Note: the PDK is modified. The flow below ran on ASAP7 with modified .lib files, in which the cells' delays, pin capacitances and power were randomly rescaled. The results are therefore not those of the original ASAP7. The other PDK files (.lef, .gds, wire RC) are unchanged.

File: src/rtl/note_sequencer_if.sv
// Note-table write bus: the host or ROM loader (master) programs one entry per strobe.
interface note_sequencer_if #(
    parameter int AW    = 3,
    parameter int DIV_W = 16,
    parameter int DUR_W = 12
) ();
    logic             wr_en;
    logic [AW-1:0]    wr_addr;
    logic [DIV_W-1:0] wr_div;
    logic [DUR_W-1:0] wr_dur;

    modport master (output wr_en, wr_addr, wr_div, wr_dur);
    modport slave  (input  wr_en, wr_addr, wr_div, wr_dur);
endinterface

File: src/rtl/note_sequencer.sv
// Plays a programmable note table through one shared, runtime-reloaded modulo-div tone divider,
// with per-note durations in tempo ticks and an optional silent gap between notes.
module note_sequencer #(
    parameter int CLK_HZ    = 12_000_000,
    parameter int TEMPO_HZ  = 1_000,
    parameter int NOTES     = 8,
    parameter int DIV_W     = 16,
    parameter int DUR_W     = 12,
    parameter int GAP_TICKS = 20,
    localparam int AW       = $clog2(NOTES)
) (
    input  logic                clk_in,
    input  logic                rstn,
    input  logic                start,
    input  logic                stop,
    input  logic                loop,
    note_sequencer_if.slave     wr,
    output logic                tone_out,
    output logic                busy,
    output logic [AW-1:0]       note_idx,
    output logic                done
);
    localparam int TICK   = CLK_HZ / TEMPO_HZ;
    localparam int TICK_W = (TICK > 1) ? $clog2(TICK) : 1;
    localparam int GAP_W  = (GAP_TICKS > 0) ? $clog2(GAP_TICKS + 1) : 1;
    localparam int CNT_W  = (DUR_W > GAP_W) ? DUR_W : GAP_W;
    localparam logic [CNT_W-1:0] GAP_LAST = CNT_W'((GAP_TICKS == 0) ? 0 : GAP_TICKS - 1);

    typedef enum logic [1:0] {S_IDLE, S_LOAD, S_PLAY, S_GAP} state_t;

    state_t             state;
    logic [DIV_W-1:0]   tbl_div [NOTES];
    logic [DUR_W-1:0]   tbl_dur [NOTES];
    logic [DIV_W-1:0]   div_q;
    logic [DUR_W-1:0]   dur_q;
    logic [DIV_W-1:0]   tone_cnt;
    logic [TICK_W-1:0]  tick_cnt;
    logic [CNT_W-1:0]   tick_num;
    logic               played;

    // NOTE: the table must read back as all-zero after reset, so it is built from
    // resettable flops rather than an inferred RAM, which could not be cleared in one cycle.
    always_ff @(posedge clk_in or negedge rstn) begin
        if (!rstn) begin
            for (int i = 0; i < NOTES; i++) begin
                tbl_div[i] <= '0;
                tbl_dur[i] <= '0;
            end
        end else if (wr.wr_en) begin
            tbl_div[wr.wr_addr] <= wr.wr_div;
            tbl_dur[wr.wr_addr] <= wr.wr_dur;
        end
    end

    logic [DIV_W-1:0] rd_div;
    logic [DUR_W-1:0] rd_dur;
    logic [DIV_W-1:0] tone_next;
    logic             tick_wrap;
    logic             play_last;
    logic             gap_last;
    logic             advance;

    assign rd_div    = tbl_div[note_idx];
    assign rd_dur    = tbl_dur[note_idx];
    assign tone_next = (tone_cnt == div_q - DIV_W'(1)) ? '0 : tone_cnt + DIV_W'(1);
    assign tick_wrap = (tick_cnt == TICK_W'(TICK - 1));
    assign play_last = tick_wrap && (tick_num == CNT_W'(dur_q - DUR_W'(1)));
    assign gap_last  = tick_wrap && (tick_num == GAP_LAST);
    assign advance   = ((state == S_PLAY) && play_last && (GAP_TICKS == 0))
                    || ((state == S_GAP) && gap_last);

    // NOTE: every register below updates with <= so all reads in a cycle see the
    // pre-edge values; the advance block relies on later assignments overriding earlier ones.
    always_ff @(posedge clk_in or negedge rstn) begin
        if (!rstn) begin
            state    <= S_IDLE;
            tone_out <= 1'b0;
            busy     <= 1'b0;
            note_idx <= '0;
            done     <= 1'b0;
            div_q    <= '0;
            dur_q    <= '0;
            tone_cnt <= '0;
            tick_cnt <= '0;
            tick_num <= '0;
            played   <= 1'b0;
        end else begin
            done <= 1'b0;
            if (stop) begin
                state    <= S_IDLE;
                busy     <= 1'b0;
                tone_out <= 1'b0;
                note_idx <= '0;
            end else begin
                case (state)
                    S_IDLE: if (start) begin
                        note_idx <= '0;
                        played   <= 1'b0;
                        busy     <= 1'b1;
                        state    <= S_LOAD;
                    end
                    S_LOAD: begin
                        if (rd_dur == '0) begin
                            // played is cleared on every restart, so an empty entry 0 always ends
                            if (loop && played) begin
                                note_idx <= '0;
                                played   <= 1'b0;
                            end else begin
                                done  <= 1'b1;
                                busy  <= 1'b0;
                                state <= S_IDLE;
                            end
                        end else begin
                            div_q    <= rd_div;
                            dur_q    <= rd_dur;
                            tone_cnt <= '0;
                            tick_cnt <= '0;
                            tick_num <= '0;
                            tone_out <= 1'b0;
                            played   <= 1'b1;
                            state    <= S_PLAY;
                        end
                    end
                    S_PLAY: begin
                        tone_cnt <= tone_next;
                        tone_out <= (div_q >= DIV_W'(2)) && (tone_next >= (div_q >> 1));
                        tick_cnt <= tick_wrap ? '0 : tick_cnt + TICK_W'(1);
                        if (tick_wrap) tick_num <= tick_num + CNT_W'(1);
                        if (play_last) begin
                            tone_out <= 1'b0;
                            tick_cnt <= '0;
                            tick_num <= '0;
                            state    <= S_GAP;
                        end
                    end
                    S_GAP: begin
                        tick_cnt <= tick_wrap ? '0 : tick_cnt + TICK_W'(1);
                        if (tick_wrap) tick_num <= tick_num + CNT_W'(1);
                    end
                    default: state <= S_IDLE;
                endcase

                if (advance) begin
                    if (note_idx == AW'(NOTES - 1)) begin
                        if (loop && played) begin
                            note_idx <= '0;
                            played   <= 1'b0;
                            state    <= S_LOAD;
                        end else begin
                            done  <= 1'b1;
                            busy  <= 1'b0;
                            state <= S_IDLE;
                        end
                    end else begin
                        note_idx <= note_idx + AW'(1);
                        state    <= S_LOAD;
                    end
                end
            end
        end
    end
endmodule
File: src/flat_wrapper.sv
// flat-port wrapper written by rule: the top's interface ports become plain ports
module note_sequencer_flat 
#(
    parameter int CLK_HZ    = 12_000_000,
    parameter int TEMPO_HZ  = 1_000,
    parameter int NOTES     = 8,
    parameter int DIV_W     = 16,
    parameter int DUR_W     = 12,
    parameter int GAP_TICKS = 20,
    localparam int AW       = $clog2(NOTES)
)
  (clk_in, rstn, start, stop, loop, tone_out, busy, note_idx, done, wr_wr_en, wr_wr_addr, wr_wr_div, wr_wr_dur);
  note_sequencer_if #(.DIV_W(DIV_W), .DUR_W(DUR_W)) wr_i ();
  input  logic clk_in;
  input  logic rstn;
  input  logic start;
  input  logic stop;
  input  logic loop;
  output logic tone_out;
  output logic busy;
  output logic [AW-1:0] note_idx;
  output logic done;
  input wire logic [$bits(wr_i.wr_en)-1:0] wr_wr_en;
  input wire logic [$bits(wr_i.wr_addr)-1:0] wr_wr_addr;
  input wire logic [$bits(wr_i.wr_div)-1:0] wr_wr_div;
  input wire logic [$bits(wr_i.wr_dur)-1:0] wr_wr_dur;
  assign wr_i.wr_en = wr_wr_en;
  assign wr_i.wr_addr = wr_wr_addr;
  assign wr_i.wr_div = wr_wr_div;
  assign wr_i.wr_dur = wr_wr_dur;
  note_sequencer #(.CLK_HZ(CLK_HZ), .TEMPO_HZ(TEMPO_HZ), .NOTES(NOTES), .DIV_W(DIV_W), .DUR_W(DUR_W), .GAP_TICKS(GAP_TICKS)) u_core (.clk_in(clk_in), .rstn(rstn), .start(start), .stop(stop), .loop(loop), .wr(wr_i), .tone_out(tone_out), .busy(busy), .note_idx(note_idx), .done(done));
endmodule
File: config.mk
export PLATFORM = asap7
export DESIGN_NAME = note_sequencer_flat
export DESIGN_NICKNAME = d
export VERILOG_FILES = /design/src/rtl/note_sequencer_if.sv /design/src/rtl/note_sequencer.sv /design/src/flat_wrapper.sv
export SDC_FILE = /design/constraint.sdc
export NUM_CORES = 1
export LEC_CHECK = 0
export BUFFER_PORTS_ARGS = -buffer_cell BUFx2_ASAP7_75t_R
export CORE_UTILIZATION = 57
export CORNER = WC
export DETAILED_ROUTE_END_ITERATION = 6
export PLACE_DENSITY = 0.86
export SYNTH_ARGS = -nofsm -noshare
export SYNTH_HDL_FRONTEND = slang
export SYNTH_SLANG_ARGS = --single-unit
export WC_NLDM_LIB_FILES = /design/modified/asap7sc7p5t_AO_RVT_SS_nldm_211120.lib /design/modified/asap7sc7p5t_INVBUF_RVT_SS_nldm_220122.lib /design/modified/asap7sc7p5t_OA_RVT_SS_nldm_211120.lib /design/modified/asap7sc7p5t_SIMPLE_RVT_SS_nldm_211120.lib /design/modified/asap7sc7p5t_SEQ_RVT_SS_nldm_220123.lib
File: constraint.sdc
# times in ps, capacitances in fF
create_clock -name clk_in -period 555 [get_ports clk_in]
set_input_delay 27.75 -clock clk_in [delete_from_list [all_inputs] [get_ports clk_in]]
set_output_delay 27.75 -clock clk_in [all_outputs]
set_load 10 [all_outputs]
File: asap7_excerpts/config.mk
# From asap7/config.mk (excerpt)
# The design's config.mk overrides what is set with ?=.
export DONT_USE_CELLS          = *x1p*_ASAP7* *xp*_ASAP7*
export DONT_USE_CELLS          += SDF* ICG*
export MIN_ROUTING_LAYER       ?= M2
export MIN_CLK_ROUTING_LAYER   ?= M4
export MAX_ROUTING_LAYER       ?= M7
File: asap7_excerpts/tech.lef
# From asap7/lef/asap7_tech_1x_201209.lef (excerpt)
LAYER M2
  TYPE ROUTING ;
  DIRECTION HORIZONTAL ;
  WIDTH 0.018 ;
  PITCH 0.045 0.036 ;
END M2
LAYER M3
  TYPE ROUTING ;
  DIRECTION VERTICAL ;
  PITCH 0.036 ;
  WIDTH 0.018 ;
END M3
LAYER M4
  TYPE ROUTING ;
  DIRECTION HORIZONTAL ;
  PITCH 0.048 ;
  WIDTH 0.024 ;
END M4
LAYER M5
  TYPE ROUTING ;
  DIRECTION VERTICAL ;
  PITCH 0.048 ;
  WIDTH 0.024 ;
END M5
LAYER M6
  TYPE ROUTING ;
  DIRECTION HORIZONTAL ;
  PITCH 0.064 ;
  WIDTH 0.032 ;
END M6
LAYER M7
  TYPE ROUTING ;
  DIRECTION VERTICAL ;
  PITCH 0.064 ;
  WIDTH 0.032 ;
  TYPE ROUTING ;
  DIRECTION VERTICAL ;
END M7
# From asap7/lef/asap7sc7p5t_28_R_1x_220121a.lef (excerpt)
SITE asap7sc7p5t
  CLASS CORE ;
  SIZE 0.054 BY 0.270 ;
END asap7sc7p5t
File: asap7_excerpts/setRC.tcl
# From asap7/setRC.tcl (excerpt)
# kohm/um and fF/um, for estimates until the routed wires are extracted.
set_layer_rc -layer M2 -resistance 4.62311E-02 -capacitance 1.84542E-01
set_layer_rc -layer M3 -resistance 3.63251E-02 -capacitance 1.53955E-01
set_layer_rc -layer M4 -resistance 2.03083E-02 -capacitance 1.89434E-01
set_layer_rc -layer M5 -resistance 1.93005E-02 -capacitance 1.71593E-01
set_layer_rc -layer M6 -resistance 1.18619E-02 -capacitance 1.76146E-01
set_layer_rc -layer M7 -resistance 1.25311E-02 -capacitance 1.47030E-01
set_wire_rc -signal -resistance 3.23151E-02 -capacitance 1.73323E-01
set_wire_rc -clock -resistance 5.13971E-02 -capacitance 1.44549E-01
File: asap7_excerpts/modified/cells.lib
/* Modified .lib (not the original ASAP7 values) */
/* An excerpt, not the whole library; the values are the modified ones that the flow read. It holds,
   for a selection of cell families, the type with the most total area after synthesis of run 1. It
   also covers part of the worst setup path after layout of run 1. Delay tables are given for some
   arcs of that path, cut to the rows and columns near its slews and loads. Where several tables fit
   an arc's edges, the slowest sets its delay; tables that set no delay on this path are left out.
   Further tables are examples, with their first few index points only. All files have the units and
   conditions of the first. Everything else is left out. */
/* /design/modified/asap7sc7p5t_AO_RVT_SS_nldm_211120.lib (modified) */
library (asap7sc7p5t_AO_RVT_SS_nldm_211120) {
  delay_model : table_lookup;
  capacitive_load_unit (1,ff);
  leakage_power_unit : "1pW";
  time_unit : "1ps";
  voltage_unit : "1V";
  nom_voltage : 0.63;
  lu_table_template (delay_template_7x7_x1) {
    variable_1 : input_net_transition;
    variable_2 : total_output_net_capacitance;
  }
  power_lut_template (power_template_7x7_x1) {
    variable_1 : input_transition_time;
    variable_2 : total_output_net_capacitance;
  }
  cell (AO21x1_ASAP7_75t_R) {
    area : 0.08748;
    leakage_power () {
      value : 1547.7;
    }
    pin (Y) {
      direction : output;
      function : "(A1 * A2) + (B)";
      internal_power () {
        related_pin : "B";
        when : "(!A1 * !A2)";
        rise_power (power_template_7x7_x1) {
          index_1 ("5, 10, 20");
          index_2 ("0.72, 1.44, 2.88");
          values ( \
            "0.0437607, 0.0451963, 0.0462934", \
            "0.0424931, 0.0439842, 0.045185", \
            "0.0401625, 0.0414818, 0.0429757" \
          );
        }
      }
    }
    pin (A1) {
      direction : input;
      capacitance : 0.787194;
    }
    pin (A2) {
      direction : input;
      capacitance : 0.808226;
    }
    pin (B) {
      direction : input;
      capacitance : 0.809586;
    }
  }
  cell (AO22x1_ASAP7_75t_R) {
    area : 0.13122;
    pin (Y) {
      direction : output;
      function : "(A1 * A2) + (B1 * B2)";
      timing () {
        related_pin : "A1";
        timing_sense : positive_unate;
        timing_type : combinational;
        when : "(A2 * !B1 * B2)";
        cell_fall (delay_template_7x7_x1) {
          index_1 ("20, 40, 80");
          index_2 ("0.72, 1.44");
          values ( \
            "35.128, 39.3862", \
            "39.3264, 43.5775", \
            "46.4994, 50.8996" \
          );
        }
      }
    }
    pin (A1) {
      direction : input;
      capacitance : 0.531545;
    }
    pin (A2) {
      direction : input;
      capacitance : 0.582439;
    }
    pin (B1) {
      direction : input;
      capacitance : 0.565809;
    }
    pin (B2) {
      direction : input;
      capacitance : 0.604933;
    }
  }
}
/* /design/modified/asap7sc7p5t_INVBUF_RVT_SS_nldm_220122.lib (modified) */
library (asap7sc7p5t_INVBUF_RVT_SS_nldm_211120) {
  lu_table_template (delay_template_7x7_x1) {
    variable_1 : input_net_transition;
    variable_2 : total_output_net_capacitance;
  }
  cell (BUFx2_ASAP7_75t_R) {
    area : 0.0729;
    leakage_power () {
      value : 1112.68;
    }
    pin (Y) {
      direction : output;
      function : "A";
    }
    pin (A) {
      direction : input;
      capacitance : 0.58754;
    }
  }
  cell (BUFx5_ASAP7_75t_R) {
    area : 0.11664;
    pin (Y) {
      direction : output;
      function : "A";
      timing () {
        related_pin : "A";
        timing_sense : positive_unate;
        timing_type : combinational;
        cell_rise (delay_template_7x7_x1) {
          index_1 ("20, 40");
          index_2 ("2.88, 5.76, 11.52, 23.04");
          values ( \
            "21.105, 24.084, 29.1196, 38.6652", \
            "25.6465, 28.601, 33.7112, 43.125" \
          );
        }
      }
    }
    pin (A) {
      direction : input;
      capacitance : 0.681516;
    }
  }
  cell (INVx1_ASAP7_75t_R) {
    area : 0.04374;
    leakage_power () {
      value : 374.794;
    }
    pin (Y) {
      direction : output;
      function : "!A";
      timing () {
        related_pin : "A";
        timing_sense : negative_unate;
        timing_type : combinational;
        cell_rise (delay_template_7x7_x1) {
          index_1 ("5, 10");
          index_2 ("0.72, 1.44");
          values ( \
            "7.7501, 11.4062", \
            "9.13029, 12.8116" \
          );
        }
      }
    }
    pin (A) {
      direction : input;
      capacitance : 0.804485;
    }
  }
}
/* /design/modified/asap7sc7p5t_OA_RVT_SS_nldm_211120.lib (modified) */
library (asap7sc7p5t_OA_RVT_SS_nldm_211120) {
  lu_table_template (delay_template_7x7_x1) {
    variable_1 : input_net_transition;
    variable_2 : total_output_net_capacitance;
  }
  cell (OA211x2_ASAP7_75t_R) {
    area : 0.11664;
    leakage_power () {
      value : 2379.4;
    }
    pin (Y) {
      direction : output;
      function : "(A1 * B * C) + (A2 * B * C)";
    }
    pin (A1) {
      direction : input;
      capacitance : 0.556597;
    }
    pin (A2) {
      direction : input;
      capacitance : 0.592126;
    }
    pin (B) {
      direction : input;
      capacitance : 0.448879;
    }
    pin (C) {
      direction : input;
      capacitance : 0.461442;
    }
  }
  cell (OA21x2_ASAP7_75t_R) {
    area : 0.10206;
    pin (Y) {
      direction : output;
      function : "(A1 * B) + (A2 * B)";
      timing () {
        related_pin : "A1";
        timing_sense : positive_unate;
        timing_type : combinational;
        cell_rise (delay_template_7x7_x1) {
          index_1 ("40, 80");
          index_2 ("2.88, 5.76, 11.52");
          values ( \
            "27.0661, 32.8005, 43.6056", \
            "33.0537, 38.8795, 49.7176" \
          );
        }
      }
    }
    pin (A1) {
      direction : input;
      capacitance : 0.630996;
    }
    pin (A2) {
      direction : input;
      capacitance : 0.667797;
    }
    pin (B) {
      direction : input;
      capacitance : 0.653878;
    }
  }
}
/* /design/modified/asap7sc7p5t_SIMPLE_RVT_SS_nldm_211120.lib (modified) */
library (asap7sc7p5t_SIMPLE_RVT_SS_nldm_211120) {
  lu_table_template (delay_template_7x7_x1) {
    variable_1 : input_net_transition;
    variable_2 : total_output_net_capacitance;
  }
  power_lut_template (power_template_7x7_x1) {
    variable_1 : input_transition_time;
    variable_2 : total_output_net_capacitance;
  }
  cell (AND2x2_ASAP7_75t_R) {
    area : 0.08748;
    pin (Y) {
      direction : output;
      function : "(A * B)";
      timing () {
        related_pin : "B";
        timing_sense : positive_unate;
        timing_type : combinational;
        cell_rise (delay_template_7x7_x1) {
          index_1 ("5, 10, 20");
          index_2 ("1.44, 2.88");
          values ( \
            "20.4379, 24.5874", \
            "21.6388, 25.7867", \
            "23.9896, 28.1261" \
          );
        }
      }
    }
    pin (A) {
      direction : input;
      capacitance : 0.545945;
    }
    pin (B) {
      direction : input;
      capacitance : 0.598273;
    }
  }
  cell (AND3x1_ASAP7_75t_R) {
    area : 0.08748;
    leakage_power () {
      value : 1673.66;
    }
    pin (Y) {
      direction : output;
      function : "(A * B * C)";
    }
    pin (A) {
      direction : input;
      capacitance : 0.669375;
    }
    pin (B) {
      direction : input;
      capacitance : 0.623582;
    }
    pin (C) {
      direction : input;
      capacitance : 0.622618;
    }
  }
  cell (MAJx2_ASAP7_75t_R) {
    area : 0.13122;
    leakage_power () {
      value : 1802.74;
    }
    pin (Y) {
      direction : output;
      function : "(A * B) + (A * C) + (B * C)";
      timing () {
        related_pin : "A";
        timing_sense : positive_unate;
        timing_type : combinational;
        cell_rise (delay_template_7x7_x1) {
          index_1 ("5, 10");
          index_2 ("1.44, 2.88");
          values ( \
            "27.5877, 32.7116", \
            "28.9148, 34.0244" \
          );
        }
      }
    }
    pin (A) {
      direction : input;
      capacitance : 0.667056;
    }
    pin (B) {
      direction : input;
      capacitance : 1.25548;
    }
    pin (C) {
      direction : input;
      capacitance : 1.05915;
    }
  }
  cell (NAND2x1_ASAP7_75t_R) {
    area : 0.08748;
    leakage_power () {
      value : 1040.3;
    }
    pin (Y) {
      direction : output;
      function : "(!A) + (!B)";
      timing () {
        related_pin : "B";
        timing_sense : negative_unate;
        timing_type : combinational;
        cell_fall (delay_template_7x7_x1) {
          index_1 ("40, 80");
          index_2 ("0.72, 1.44, 2.88");
          values ( \
            "10.2209, 13.143, 17.7432", \
            "13.0835, 17.092, 23.4531" \
          );
        }
      }
    }
    pin (A) {
      direction : input;
      capacitance : 1.09138;
    }
    pin (B) {
      direction : input;
      capacitance : 1.09084;
    }
  }
  cell (NOR2x1_ASAP7_75t_R) {
    area : 0.08748;
    leakage_power () {
      value : 784.467;
    }
    pin (Y) {
      direction : output;
      function : "(!A * !B)";
      timing () {
        related_pin : "B";
        timing_sense : negative_unate;
        timing_type : combinational;
        cell_rise (delay_template_7x7_x1) {
          index_1 ("40, 80");
          index_2 ("2.88, 5.76, 11.52");
          values ( \
            "21.8066, 32.6364, 54.237", \
            "28.0026, 40.311, 61.8662" \
          );
        }
      }
      internal_power () {
        related_pin : "B";
        rise_power (power_template_7x7_x1) {
          index_1 ("5, 10");
          index_2 ("0.72, 1.44");
          values ( \
            "0.155785, 0.158052", \
            "0.151608, 0.154328" \
          );
        }
      }
    }
    pin (A) {
      direction : input;
      capacitance : 0.968411;
    }
    pin (B) {
      direction : input;
      capacitance : 0.984324;
    }
  }
  cell (OR2x2_ASAP7_75t_R) {
    area : 0.08748;
    leakage_power () {
      value : 1181.16;
    }
    pin (Y) {
      direction : output;
      function : "(A) + (B)";
      timing () {
        related_pin : "A";
        timing_sense : positive_unate;
        timing_type : combinational;
        cell_rise (delay_template_7x7_x1) {
          index_1 ("20, 40, 80");
          index_2 ("2.88, 5.76");
          values ( \
            "35.919, 45.2934", \
            "42.8, 52.1589", \
            "53.7482, 63.1738" \
          );
        }
      }
    }
    pin (A) {
      direction : input;
      capacitance : 0.56291;
    }
    pin (B) {
      direction : input;
      capacitance : 0.579317;
    }
  }
  cell (TIEHIx1_ASAP7_75t_R) {
    area : 0.04374;
    leakage_power () {
      value : 0.665827;
    }
    pin (H) {
      direction : output;
      function : "1";
    }
  }
  cell (XNOR2x2_ASAP7_75t_R) {
    area : 0.16038;
    leakage_power () {
      value : 2361.57;
    }
    pin (Y) {
      direction : output;
      function : "(A * B) + (!A * !B)";
    }
    pin (A) {
      direction : input;
      capacitance : 1.19089;
    }
    pin (B) {
      direction : input;
      capacitance : 1.1336;
    }
  }
  cell (XOR2x2_ASAP7_75t_R) {
    area : 0.16038;
    pin (Y) {
      direction : output;
      function : "(A * !B) + (!A * B)";
      timing () {
        related_pin : "B";
        timing_sense : positive_unate;
        timing_type : combinational;
        when : "!A";
        cell_rise (delay_template_7x7_x1) {
          index_1 ("20, 40, 80");
          index_2 ("1.44, 2.88");
          values ( \
            "22.3038, 25.9038", \
            "25.215, 28.8085", \
            "30.2048, 33.8687" \
          );
        }
      }
    }
    pin (A) {
      direction : input;
      capacitance : 1.11838;
    }
    pin (B) {
      direction : input;
      capacitance : 1.18953;
    }
  }
}
/* /design/modified/asap7sc7p5t_SEQ_RVT_SS_nldm_220123.lib (modified) */
library (asap7sc7p5t_SEQ_RVT_SS_nldm_220123) {
  lu_table_template (delay_template_7x7) {
    variable_1 : input_net_transition;
    variable_2 : total_output_net_capacitance;
  }
  power_lut_template (passive_power_template_7x1) {
    variable_1 : input_transition_time;
  }
  cell (DFFASRHQNx1_ASAP7_75t_R) {
    area : 0.37908;
    leakage_power () {
      value : 2242.46;
    }
    pin (QN) {
      direction : output;
      function : "IQN";
      timing () {
        related_pin : "CLK";
        timing_sense : non_unate;
        timing_type : rising_edge;
        cell_rise (delay_template_7x7) {
          index_1 ("5, 10, 20, 40");
          index_2 ("0.72, 1.44, 2.88");
          values ( \
            "58.8207, 65.1627, 75.679", \
            "60.2574, 66.6109, 77.1242", \
            "63.1577, 69.5173, 80.0319", \
            "68.5728, 74.9163, 85.4287" \
          );
        }
      }
    }
    pin (CLK) {
      direction : input;
      capacitance : 0.577196;
      internal_power () {
        when : "(!D * !RESETN * !SETN * !QN)";
        rise_power (passive_power_template_7x1) {
          index_1 ("5, 10, 20");
          values ( \
            "0.154956, 0.153808, 0.15199" \
          );
        }
      }
    }
    pin (D) {
      direction : input;
      capacitance : 0.701989;
    }
    pin (RESETN) {
      direction : input;
      capacitance : 0.936353;
    }
    pin (SETN) {
      direction : input;
      capacitance : 1.36513;
    }
    ff (IQN,IQNN) {
      clear : "!SETN";
      clocked_on : "CLK";
      next_state : "!D";
      preset : "!RESETN";
    }
  }
}
Results with the modified .lib:
# ---- Cells and area after synthesis of run 1, for the excerpt's cell types
# cell_type n total_area_um2
set synth_cell_usage {}
lappend synth_cell_usage {DFFASRHQNx1 303 114.861}
lappend synth_cell_usage {AO21x1 333 29.131}
lappend synth_cell_usage {NOR2x1 256 22.395}
lappend synth_cell_usage {OA211x2 106 12.364}
lappend synth_cell_usage {BUFx2 150 10.935}
lappend synth_cell_usage {NAND2x1 90 7.873}
lappend synth_cell_usage {INVx1 117 5.118}
lappend synth_cell_usage {XNOR2x2 31 4.972}
lappend synth_cell_usage {AND3x1 54 4.724}
lappend synth_cell_usage {AND2x2 53 4.636}
lappend synth_cell_usage {OR2x2 53 4.636}
lappend synth_cell_usage {XOR2x2 19 3.047}
lappend synth_cell_usage {OA21x2 26 2.654}
lappend synth_cell_usage {AO22x1 4 0.525}
lappend synth_cell_usage {MAJx2 3 0.394}
lappend synth_cell_usage {TIEHIx1 1 0.044}
lappend synth_cell_usage {{other types (26)} 208 23.197}
lappend synth_cell_usage {{all cells} 1807 251.505}

# ---- Slew, load and delay along the final worst setup path of run 1
# Loads are pin plus wire capacitance. Wire resistance can move a delay away from a plain table lookup.
dict set report layout_path_start {
  kind {register -> register}
  launch_clock_arrival_ps 86.7
}
# cell_type pins edges wire_delay_in_ps input_slew_ps fanout output_load_fF arc_delay_ps
set layout_arcs {}
lappend layout_arcs {DFFASRHQNx1 {CLK to QN} {rise to rise} 0.0 14.7 2 2.81 77.9}
lappend layout_arcs {BUFx12 {A to Y} {rise to rise} 0.3 48.2 57 53.49 42.5}
lappend layout_arcs {NAND2x1 {B to Y} {rise to fall} 6.1 55.1 1 0.95 12.3}
lappend layout_arcs {OA211x2 {B to Y} {fall to fall} 0.1 13.7 1 0.73 29.9}
lappend layout_arcs {OR3x1 {B to Y} {fall to fall} 0.1 11.8 2 1.55 48.1}
lappend layout_arcs {AO22x1 {A1 to Y} {fall to fall} 0.1 28.0 1 1.04 38.6}
lappend layout_arcs {OR4x1 {D to Y} {fall to fall} 0.1 17.4 3 3.72 76.9}
lappend layout_arcs {NOR2x1 {B to Y} {fall to rise} 0.9 52.5 5 4.68 30.4}
lappend layout_arcs {OA21x2 {A1 to Y} {rise to rise} 0.9 47.8 10 7.59 36.6}
lappend layout_arcs {BUFx5 {A to Y} {rise to rise} 0.6 37.3 14 10.82 31.7}
lappend layout_arcs {OR2x2 {A to Y} {rise to rise} 1.4 26.4 3 3.19 39.1}
lappend layout_arcs {XOR2x2 {B to Y} {rise to rise} 0.2 28.7 1 0.72 21.8}
lappend layout_arcs {AND2x2 {B to Y} {rise to rise} 0.1 9.7 1 0.76 19.6}
dict set report layout_capture {
  arrival_time_ps 602.8
  required_ps 614.3
  path_slack_ps 11.5
}

Results with the modified .lib:
==> results.toml, run 1 <==
[global_routing]
grt_pass1_vias = 16300
grt_util_all_layers_pct = 11.4
overflow = 0
grt_pass1_wl_um = 8080
grt-busiest-layer = "M2"
m4_usage_pct = 2.28
gr-usage-m3_pct = 23.3
grtUsagem2_pct = 27.6
grt_max_degree = 147

[synthesis]
synthFlopType = "DFFASRHQNx1"
ys_seq_area_share_pct = 45.7
netlist_instances = 1807
synth_fa_ha_area_share_pct = 0.157
ys_ff_latch = 303
synth_compound_area_share_pct = 21.9
netlist_area_um2 = 252
synth_comb_area_leader = "simple AND/OR/NAND/NOR gates"
synthArstFlopShare_pct = 100
synthXorXnorAreaFrac_pct = 3.26
synthSimpleGateAreaFrac_pct = 22.4
synth_warnings = 1
syn_avg_cell_area_um2 = 0.139
ys_types = 42

[placed_design]
place.gp.congestion = 0.604
port_buffers = 42
dp_hpwl_um = 3210
pre_cts_ws_ps = 12.2

[finish]
post-route-util_pct = 64.1
nFillCells = 2095
drive_above_1_share_pct = 24.3
multi_input_area_um2 = 120
areaGrowthSynthToFinish_pct = 11.0
finish.net_count = 2198
ff_latch_area_um2 = 115
diodes = 0

[setup_path]
crit_type = "reg2reg"
start_kind = "flop"
cp.required_ps = 614
startpoint = "u_core.note_idx[0]$_DFF_PN0_"
cp.arrival_ps = 603
end_kind = "flop"
r2r-start = "u_core.note_idx[0]$_DFF_PN0_"
path_max_fanout = 57

[floorplan]
io_pins = 43
die_area_um2 = 529
num_rows = 77
die_y_um = 23.0
chipWidth_um = 23.0
core_um2 = 436
start_util_pct = 57.7

[outcome]
status = "finished with violations"
violations = "hold timing, slew limit"

[pwr]
power_density_nw_per_um2 = 4750
irDropWorstVdd_mv = 1.78
p_leak_uw = 1.91

[clocking]
path_clk_slew_ps = 15
cts_buffers = 38
cts_tree = "built"
clockBufferDepth = 3
cts_sinks = 303
clkLatencyLatePin_ps = 88
htreeDepth = 2
clockRootBuffer = "BUFx4"

[drt]
via_per_inst = 7.63
wl_um = 5030
drc = 0
routedWlPerCell_um = 2.15
num_vias = 17800
drtIter0Drc = 524
dr.pass1.iters = 4
ant_nets = 0

[sta]
tightestPinTransition_ps = 593
finalSetupViolCount = 0
holdWs_ps = -0.0778
fmax_mhz = 1840
period_share_pct = 97.9
slew_headroom_pct = -85.4
finalSetupTns_ps = 0
worst_slack_ps = 11.5
fin_crit_ps = 543
hold_viol_final = 2
fin_worst_skew_ps = 8.02
drv_slew = 117
rsz0062_at_grt = "false"

[run]
maxCapViolations = 0

[worst_hold_path]
hold_path_class = "in2async"
-- worst paths after layout --
check	to	slack (ps)	depth (start not counted)
max	u_core.tick_cnt[8]$_DFFE_PN0P_	12	12
min reg2reg	u_core.played$_DFFE_PN0N_	72	1
min in group clk_in	u_core.busy$_DFF_PN0_	6	5
max reg2reg	u_core.tick_cnt[8]$_DFFE_PN0P_	12	12
max in group asynchronous	u_core.tbl_div[32]$_DFFE_PN0P_	346	5
min	u_core.div_q[8]$_DFFE_PN0P_	-0.08	5
-- cell families (layout without fill, tap and decap cells) --
group	after synthesis	in the layout
adders and majority gates	3	3
buffers and inverters	274	346
xor gates and xnor gates	51	51
other	1	303
and+or+nand+nor	626	626
AOI/OAI and AO/OA	549	549
DFF	303	303
-- state kept, by name, summed over array words and instances, names as in the netlist, 2 cells and up --
register         cells
u_core.div_q        16
u_core.dur_q        12
u_core.note_idx      3
u_core.state         2
u_core.tbl_div     128
u_core.tbl_dur      96
u_core.tick_cnt     14
u_core.tick_num     12
u_core.tone_cnt     16
-- critical path, cell delays in order, from the launching register on --
cell         delay [ps]
DFFASRHQNx1          78
BUFx12               42
NAND2x1              12
OA211x2              30
OR3x1                48
AO22x1               39
OR4x1                77
NOR2x1               30
OA21x2               37
BUFx5                32
OR2x2                39
XOR2x2               22
AND2x2               20
-- through the flow --
stage	cells	hold slack [ps]	power [µW]	cell area, µm²
after floorplan	2109	5.72	892	265
after global placement	2207	38.9	945	266
final	2335	-0.0778	1330	279
after detailed placement	2207	38.7	956	266
after global routing	2335	1.12	1380	279
after CTS	2333	3.64	1320	279
-- cell usage after synthesis, drive strengths merged, types with 10 or more instances --
| cell | number | share of area (%) |
|---|---|---|
| DFFASRHQN | 303 | 46 |
| INV | 118 | 2.1 |
| OAI21 | 28 | 1.3 |
| OR3 | 52 | 1.8 |
| OA211 | 106 | 4.9 |
| XNOR2 | 32 | 2.0 |
| OR5 | 10 | 0.46 |
| OA21 | 26 | 1.1 |
| BUF | 156 | 4.6 |
| AO21 | 333 | 12 |
| AND3 | 54 | 1.9 |
| NAND2 | 90 | 3.1 |
| AOI21 | 23 | 1.1 |
| XOR2 | 19 | 1.2 |
| OR2 | 53 | 1.8 |
| AO32 | 10 | 0.46 |
| NOR2 | 256 | 8.9 |
| OR4 | 20 | 0.81 |
| AND2 | 53 | 1.8 |
| AND4 | 25 | 1.0 |
-- repair_timing --
item                                    in CTS  in global routing
endpoints found under the setup margin       0                  6
setup buffers                                0                  2
hold buffers                                66                  0
endpoints found under the hold margin      281                  0
-- where the power goes --
part	switching, µW	internal [µW]
sequential	98.0	409
combinational	276	181
clock	208	154
-- routing by layer --
| metal | wire, µm | vias to the layer above |
|---|---|---|
| M3 | 2540 | 1424 |
| M5 | 141 | 0 |
| M7 | 0 | - |
| M1 | - | 6532 |
| M2 | 1620 | 9741 |
| M6 | 0 | 0 |
| M4 | 725 | 124 |
-- layout make-up --
cell class / instances / share of cell area [%]
multi-input cells: 1229 / 42.9
flip-flops and latches: 303 / 41.1
repair buffers: 168 / 4.75
tie cells: 303 / 4.75
clock buffers: 58 / 2.89
inverters: 118 / 1.87
well taps: 154 / 1.61
clock inverters: 2 / 0.0418
-- layout by cell type, fill, tap and decap left out, types with 7 or more instances in the layout --
| cell | netlist | routed |
|---|---|---|
| AND2x2 | 53 | 53 |
| AND3x1 | 54 | 54 |
| AND4x1 | 24 | 24 |
| AND5x1 | 9 | 9 |
| AO21x1 | 333 | 333 |
| AO32x1 | 10 | 10 |
| AOI211x1 | 7 | 7 |
| AOI21x1 | 23 | 23 |
| BUFx2 | 150 | 160 |
| BUFx3 | 4 | 12 |
| BUFx8 | 0 | 36 |
| DFFASRHQNx1 | 303 | 303 |
| INVx1 | 117 | 115 |
| NAND2x1 | 90 | 90 |
| NOR2x1 | 256 | 256 |
| OA211x2 | 106 | 106 |
| OA21x2 | 26 | 26 |
| OAI21x1 | 28 | 28 |
| OR2x2 | 53 | 53 |
| OR3x1 | 50 | 50 |
| OR4x1 | 20 | 20 |
| OR5x1 | 10 | 10 |
| TIEHIx1 | 1 | 303 |
| XNOR2x2 | 31 | 31 |
| XOR2x2 | 19 | 19 |
Note: power is estimated with default switching activity, not from simulation.
==> run 2, diff against run 1 <==
--- a/config.mk
+++ b/config.mk
@@ -5,11 +5,13 @@
 export SDC_FILE = /design/constraint.sdc
 export NUM_CORES = 1
 export LEC_CHECK = 0
+export ABC_AREA = 1
 export BUFFER_PORTS_ARGS = -buffer_cell BUFx2_ASAP7_75t_R
 export CORE_UTILIZATION = 57
 export CORNER = WC
 export DETAILED_ROUTE_END_ITERATION = 6
 export PLACE_DENSITY = 0.86
+export SLEW_MARGIN = 20
 export SYNTH_ARGS = -nofsm -noshare
 export SYNTH_HDL_FRONTEND = slang
 export SYNTH_SLANG_ARGS = --single-unit
Results with the modified .lib:
==> run 2 against run 1 <==
Effect of this change: the flow now finishes without violations; power rose by 12%; wire length shrank 2.5%; area after synthesis rose by 4.1%; cell count is 1.9% higher; die area is 3.8% higher; core utilization is 1.2 points lower; clock-buffer cell count shrank 35; design area rose by 2.7%; clock power down 5%; critical path depth is 1 higher; synthesized cell count is 4.6% higher; via count down 2.2%.
==> results.toml, run 2 <==
[placed_design]
port_buffers = 42
place.gp.congestion = 0.557
dp_hpwl_um = 3170
dp_cells = 2280

[global_routing]
grt_pass1_wl_um = 7990
grt_util_all_layers_pct = 10.7
overflow = 0
grt_max_degree = 122
grt_pass1_vias = 16000

[clocking]
path_clk_slew_ps = 17
cts_tree = "built"
htreeDepth = 1
ctsHoldBuffers = 66
cts_sinks = 303
clockBufferDepth = 3
postCtsSetupBuffers = 0
clkLatencyLatePin_ps = 83
clockRootBuffer = "BUFx8"
cts_buffers = 18

[sta]
fin_crit_ps = 516
finalSetupTns_ps = 0
drv_slew = 0
finalSetupViolCount = 0
rsz0062_at_grt = "false"
fin_worst_skew_ps = 11.2
slew_headroom_pct = 27.4
tightestPinTransition_ps = 232
period_share_pct = 92.9
fmax_mhz = 1940
hold_viol_final = 0

[synthesis]
synthArstFlopShare_pct = 100
ys_types = 36
syn_avg_cell_area_um2 = 0.139
synth_warnings = 1
netlist_instances = 1891
ys_seq_area_share_pct = 43.9
synthTopCellsByArea = "DFFASRHQNx1 44%, NOR2x1 11%, AO21x1 11%"
synthFlopType = "DFFASRHQNx1"
yosys.area.top_type = "DFFASRHQNx1"
synth_top_area_share_pct = 43.9
netlist_top_cells_count = "337 x NOR2x1, 319 x AO21x1, 303 x DFFASRHQNx1"
netlist_area_um2 = 262
ys_ff_latch = 303
yosysMostFrequentCell = "NOR2x1"

[finish]
nFillCells = 2204
areaGrowthSynthToFinish_pct = 9.45
drive_above_1_share_pct = 22.6
finish.net_count = 2247
diodes = 0
final_common_cell = "NOR2x1"
final_cell_mix = "337 x NOR2x1, 319 x AO21x1, 303 x DFFASRHQNx1, 303 x TIEHIx1, 145 x NAND2x1"
multi_input_area_um2 = 130
instances_no_fill = 2379
largest_register = "u_core.tbl_div"
ff_latch_area_um2 = 115
largest_reg_flops = 128
reg_top3 = "u_core.tbl_div: 128 flops, u_core.tbl_dur: 96 flops"

[setup_path]
slowest_stage = "DFFASRHQNx1"
path_max_fanout = 84
r2r_cells = 13
start_kind = "flop"
rrSetupSlack_ps = 39
r2r-start = "u_core.note_idx[0]$_DFF_PN0_"
cp_cell_sequence = "BUFx10 > NAND2x1 > OA211x2 > OAI21x1 > OA21x2 > AND4x1 > NAND2x1 > NOR2x2 > OAI21x1 > BUFx3 > AND3x1 > AND3x1 > OA21x2"
r2r_end = "u_core.tick_cnt[13]$_DFFE_PN0P_"
cp.required_ps = 605
crit_type = "reg2reg"
slowest_delay_ps = 94
cp.arrival_ps = 565
end_kind = "flop"

[pwr]
power_density_nw_per_um2 = 5170
irDropWorstVdd_mv = 3.17
p_total_uw = 1480
p_leak_uw = 1.99

[drt]
drc = 0
via_per_inst = 7.33
m2_length_um = 1710
drtIter0Drc = 502
dr_wl_m4_um = 567
routedWlPerCell_um = 2.06
dr.pass1.iters = 4
ant_nets = 0
num_vias = 17400
wl_m3_um = 2550
wl_um = 4900

[floorplan]
die_area_um2 = 549
start_util_pct = 57.4
chipWidth_um = 23.4
num_rows = 79
io_pins = 43
die_y_um = 23.4
core_um2 = 456

[worst_hold_path]
hold_start = "stop"
hold_path_class = "in2reg"
min_path_cells = 4
hold_end = "u_core.tick_cnt[0]$_DFFE_PN0P_"

[run]
maxCapViolations = 0

[outcome]
status = "finished clean"
==> run 2: changes by cell type after synthesis, sizes merged, moves of 29 or more <==
cell	delta
OR3	-50
OR2	-35
XOR2	+34
NOR2	+86
OAI21	+29
OA211	-61
INV	+29
NAND2	+58
OA21	+108
==> run 2: worst max-delay path by stage <==
| stage | startpoint | end | slack [ps] | cells past startpoint |
|---|---|---|---|---|
| final | u_core.note_idx[0]$_DFF_PN0_ | u_core.tick_cnt[13]$_DFFE_PN0P_ | 39 | 13 |
| after global routing | u_core.note_idx[0]$_DFF_PN0_ | u_core.tick_cnt[13]$_DFFE_PN0P_ | 38 | 13 |
| after CTS | u_core.div_q[1]$_DFFE_PN0P_ | u_core.tone_out$_DFFE_PN0P_ | 59 | 18 |
| after detailed placement | u_core.div_q[1]$_DFFE_PN0P_ | u_core.tone_out$_DFFE_PN0P_ | 64 | 18 |
| after global placement | u_core.note_idx[0]$_DFF_PN0_ | u_core.tick_cnt[13]$_DFFE_PN0P_ | 74 | 14 |
| after floorplan | u_core.div_q[1]$_DFFE_PN0P_ | u_core.tone_out$_DFFE_PN0P_ | 108 | 20 |
==> run 2: per-stage QoR <==
step	setup slack (ps)	utilization [%]	area [µm²]	hold slack, ps
after floorplan	108	-	275	5.72
after global placement	73.6	60.2	275	45.8
after detailed placement	64.0	60.2	275	45.8
after CTS	59.1	62.8	287	0.398
after global routing	38.3	62.8	287	1.46
final	39.2	62.8	287	2.18
==> run 2: layout make-up <==
class                      count  share of cell area (%)
multi-input combinational   1299                    45.2
sequential                   303                    40.1
tie                          303                    4.62
timing repair buffer         138                    3.80
inverter                     147                    2.28
clock buffer                  23                    2.00
tap                          158                    1.61
clock inverter                 8                   0.371
==> run 2: cells by family after synthesis <==
logic type | Yosys count | share of synthesized area, %
AND/OR/NAND/NOR | 640 | 23.1
XOR/XNOR | 58 | 3.56
other | 1 | 0.0167
buffers and inverters | 288 | 6.62
flip-flops | 303 | 43.9
AO/OA/AOI/OAI | 601 | 22.9
==> run 2: report_power, final <==
group          total (µW)  switching [µW]  internal, µW
Combinational         605             385           218
Sequential            534             116           418
Clock                 343             215           127
==> run 2: metal layers <==
| metal | track usage [%] | share of wire (%) | up-vias |
|---|---|---|---|
| M1 | - | - | 6520 |
| M2 | 26.5 | 35 | 9733 |
| M3 | 22.5 | 52 | 1109 |
| M4 | 1.85 | 12 | 67 |
| M5 | 1.14 | 1.4 | 0 |
| M6 | 0 | 0 | 0 |
| M7 | 0 | 0 | - |
==> run 2: critical path, delay by kind of cell, from the launching register on <==
family	cells	cell delay, ps
AND/OR/NAND/NOR	6	182
buffers and inverters	2	83
AO/OA/AOI/OAI	5	88
flip-flops	1	94
==> run 3, diff against run 2 <==
--- a/config.mk
+++ b/config.mk
@@ -7,10 +7,10 @@
 export LEC_CHECK = 0
 export ABC_AREA = 1
 export BUFFER_PORTS_ARGS = -buffer_cell BUFx2_ASAP7_75t_R
-export CORE_UTILIZATION = 57
+export CORE_UTILIZATION = 67
 export CORNER = WC
 export DETAILED_ROUTE_END_ITERATION = 6
-export PLACE_DENSITY = 0.86
+export PLACE_DENSITY = 0.94
 export SLEW_MARGIN = 20
 export SYNTH_ARGS = -nofsm -noshare
 export SYNTH_HDL_FRONTEND = slang
==> constraint.sdc (replaced) <==
# times in ps, capacitances in fF
create_clock -name clk_in -period 635 [get_ports clk_in]
set_input_delay 31.75 -clock clk_in [delete_from_list [all_inputs] [get_ports clk_in]]
set_output_delay 31.75 -clock clk_in [all_outputs]
set_load 10 [all_outputs]
Results with the modified .lib:
==> run 3 against run 2 <==
Effect of this change: global-route usage rose by 2.2 points; sequential power fell by 12%; maximum frequency fell by 5.0%; clock power fell by 6.4%; hold slack improved by 2.5 ps; wire length rose by 3.1%; combinational power fell by 12%; critical path depth fell by 1; critical endpoint unchanged; largest power group unchanged.
==> results.toml, run 3 (synthesis gave the netlist of run 2 again) <==
[outcome]
status = "finished clean"

[sta]
drv_slew = 0
fin_crit_ps = 543
fmax_mhz = 1840
hold_viol_final = 0
rsz0062_at_grt = "false"
period_share_pct = 85.5
fin_worst_skew_ps = 10.1
finalSetupTns_ps = 0
worst_slack_ps = 91.9
finalSetupViolCount = 0
slew_headroom_pct = 20.9
tightestPinTransition_ps = 253

[floorplan]
chipWidth_um = 21.8
io_pins = 43
start_util_pct = 68.4
die_y_um = 21.8
core_um2 = 383
die_area_um2 = 474
num_rows = 72

[clocking]
htreeDepth = 2
cts_sinks = 303
postCtsSetupBuffers = 0
path_clk_slew_ps = 16
cts_tree = "built"
cts_buffers = 39
clkLatencyLatePin_ps = 90
clockBufferDepth = 3
ctsHoldBuffers = 82
clockRootBuffer = "BUFx4"

[drt]
via_per_inst = 7.40
m2_length_um = 1580
dr_wl_m4_um = 738
wl_um = 5050
num_vias = 17900
wl_m3_um = 2640
routedWlPerCell_um = 2.09
ant_nets = 0
dr.pass1.iters = 6
drc = 0
drtIter0Drc = 434

[placed_design]
pre_cts_ws_ps = 115
place.gp.congestion = 0.563
place_area_um2 = 274
port_buffers = 42
dp_cells = 2265
dp_hpwl_um = 3220

[finish]
drive_above_1_share_pct = 24.5
finish.instance_area_um2 = 290
largest_register = "u_core.tbl_div"
reg_top3 = "u_core.tbl_div: 128 flops, u_core.tbl_dur: 96 flops"
finish.net_count = 2291
instances_no_fill = 2420
final_cell_mix = "337 x NOR2x1, 319 x AO21x1, 303 x DFFASRHQNx1, 303 x TIEHIx1, 157 x BUFx2"
final_common_cell = "NOR2x1"
post-route-util_pct = 75.6
diodes = 0
largest_reg_flops = 128
areaGrowthSynthToFinish_pct = 10.6

[setup_path]
start_kind = "flop"
path_delay_family = "simple AND/OR/NAND/NOR gates"
r2r_cells = 12
worst-path-buf-inv = 2
slowest_stage = "DFFASRHQNx1"
cp.required_ps = 693
crit_type = "reg2reg"
cp_cell_sequence = "BUFx6f > OA211x2 > NOR2x1 > OA21x2 > AND4x1 > NAND2x1 > NOR2x2 > OAI21x1 > BUFx2 > AND3x1 > AND3x1 > OA21x2"
cp.depth = 12
path_max_fanout = 85
slowest_delay_ps = 88
cp.arrival_ps = 601
end_kind = "flop"

[pwr]
p_leak_uw = 2.01
power_density_nw_per_um2 = 4570
irDropWorstVdd_mv = 2.14

[global_routing]
grt_pass1_vias = 16300
grt_pass1_wl_um = 8140
overflow = 0
grt_max_degree = 103
grt_util_all_layers_pct = 12.8

[run]
maxCapViolations = 0

[worst_hold_path]
hold_path_class = "in2async"
==> run 3: worst paths after layout <==
path                                              startpoint                         endpoint  slack [ps]
min in group clk_in                             wr_wr_dur[0]   u_core.tbl_dur[12]$_DFFE_PN0P_           8
worst max register to register  u_core.note_idx[0]$_DFF_PN0_  u_core.tick_cnt[13]$_DFFE_PN0P_          92
max in group asynchronous                               rstn   u_core.tbl_dur[66]$_DFFE_PN0P_         512
worst min-delay path                                    rstn   u_core.tick_num[3]$_DFFE_PN0P_           5
worst max-delay path            u_core.note_idx[0]$_DFF_PN0_  u_core.tick_cnt[13]$_DFFE_PN0P_          92
worst min register to register     u_core.played$_DFFE_PN0N_        u_core.played$_DFFE_PN0N_          69
==> run 3: stage by stage <==
| stage | hold WS, ps | total power, µW |
|---|---|---|
| 3_5_place_dp | 47.5 | 989 |
| 5_1_grt | 2.26 | 1370 |
| 3_3_place_gp | 49.3 | 974 |
| 6_report | 4.69 | 1320 |
| 2_1_floorplan | 9.72 | 927 |
| 4_1_cts | 0.132 | 1320 |
==> run 3: worst min-delay path: stages <==
cell    delay [ps]
BUFx2           12
BUFx2           13
BUFx2           14
BUFx8           20
BUFx6f          29
==> run 3: area by class of cell <==
cell class	count	area [µm²]
repair buffers	161	12.7
clock inverters	8	0.539
fillers	1668	93.5
clock buffers	55	7.84
tie cells	303	13.3
flip-flops and latches	303	115
inverters	147	6.55
well taps	144	4.20
multi-input cells	1299	130
==> run 3: layer usage <==
layer  global-route usage, %  part of all wire (%)  vias up
M7                         0                     0        -
M6                         0                     0        0
M5                      2.24                   1.8        0
M4                      2.25                    15       93
M3                      27.1                    52     1474
M2                      31.0                    31     9728
M1                         -                     -     6619
==> run 3: power breakdown <==
part / total [µW] / switching (µW) / internal (µW)
clock: 321 / 189 / 133
combinational: 531 / 336 / 193
sequential: 472 / 106 / 366
total: 1320 / 631 / 692
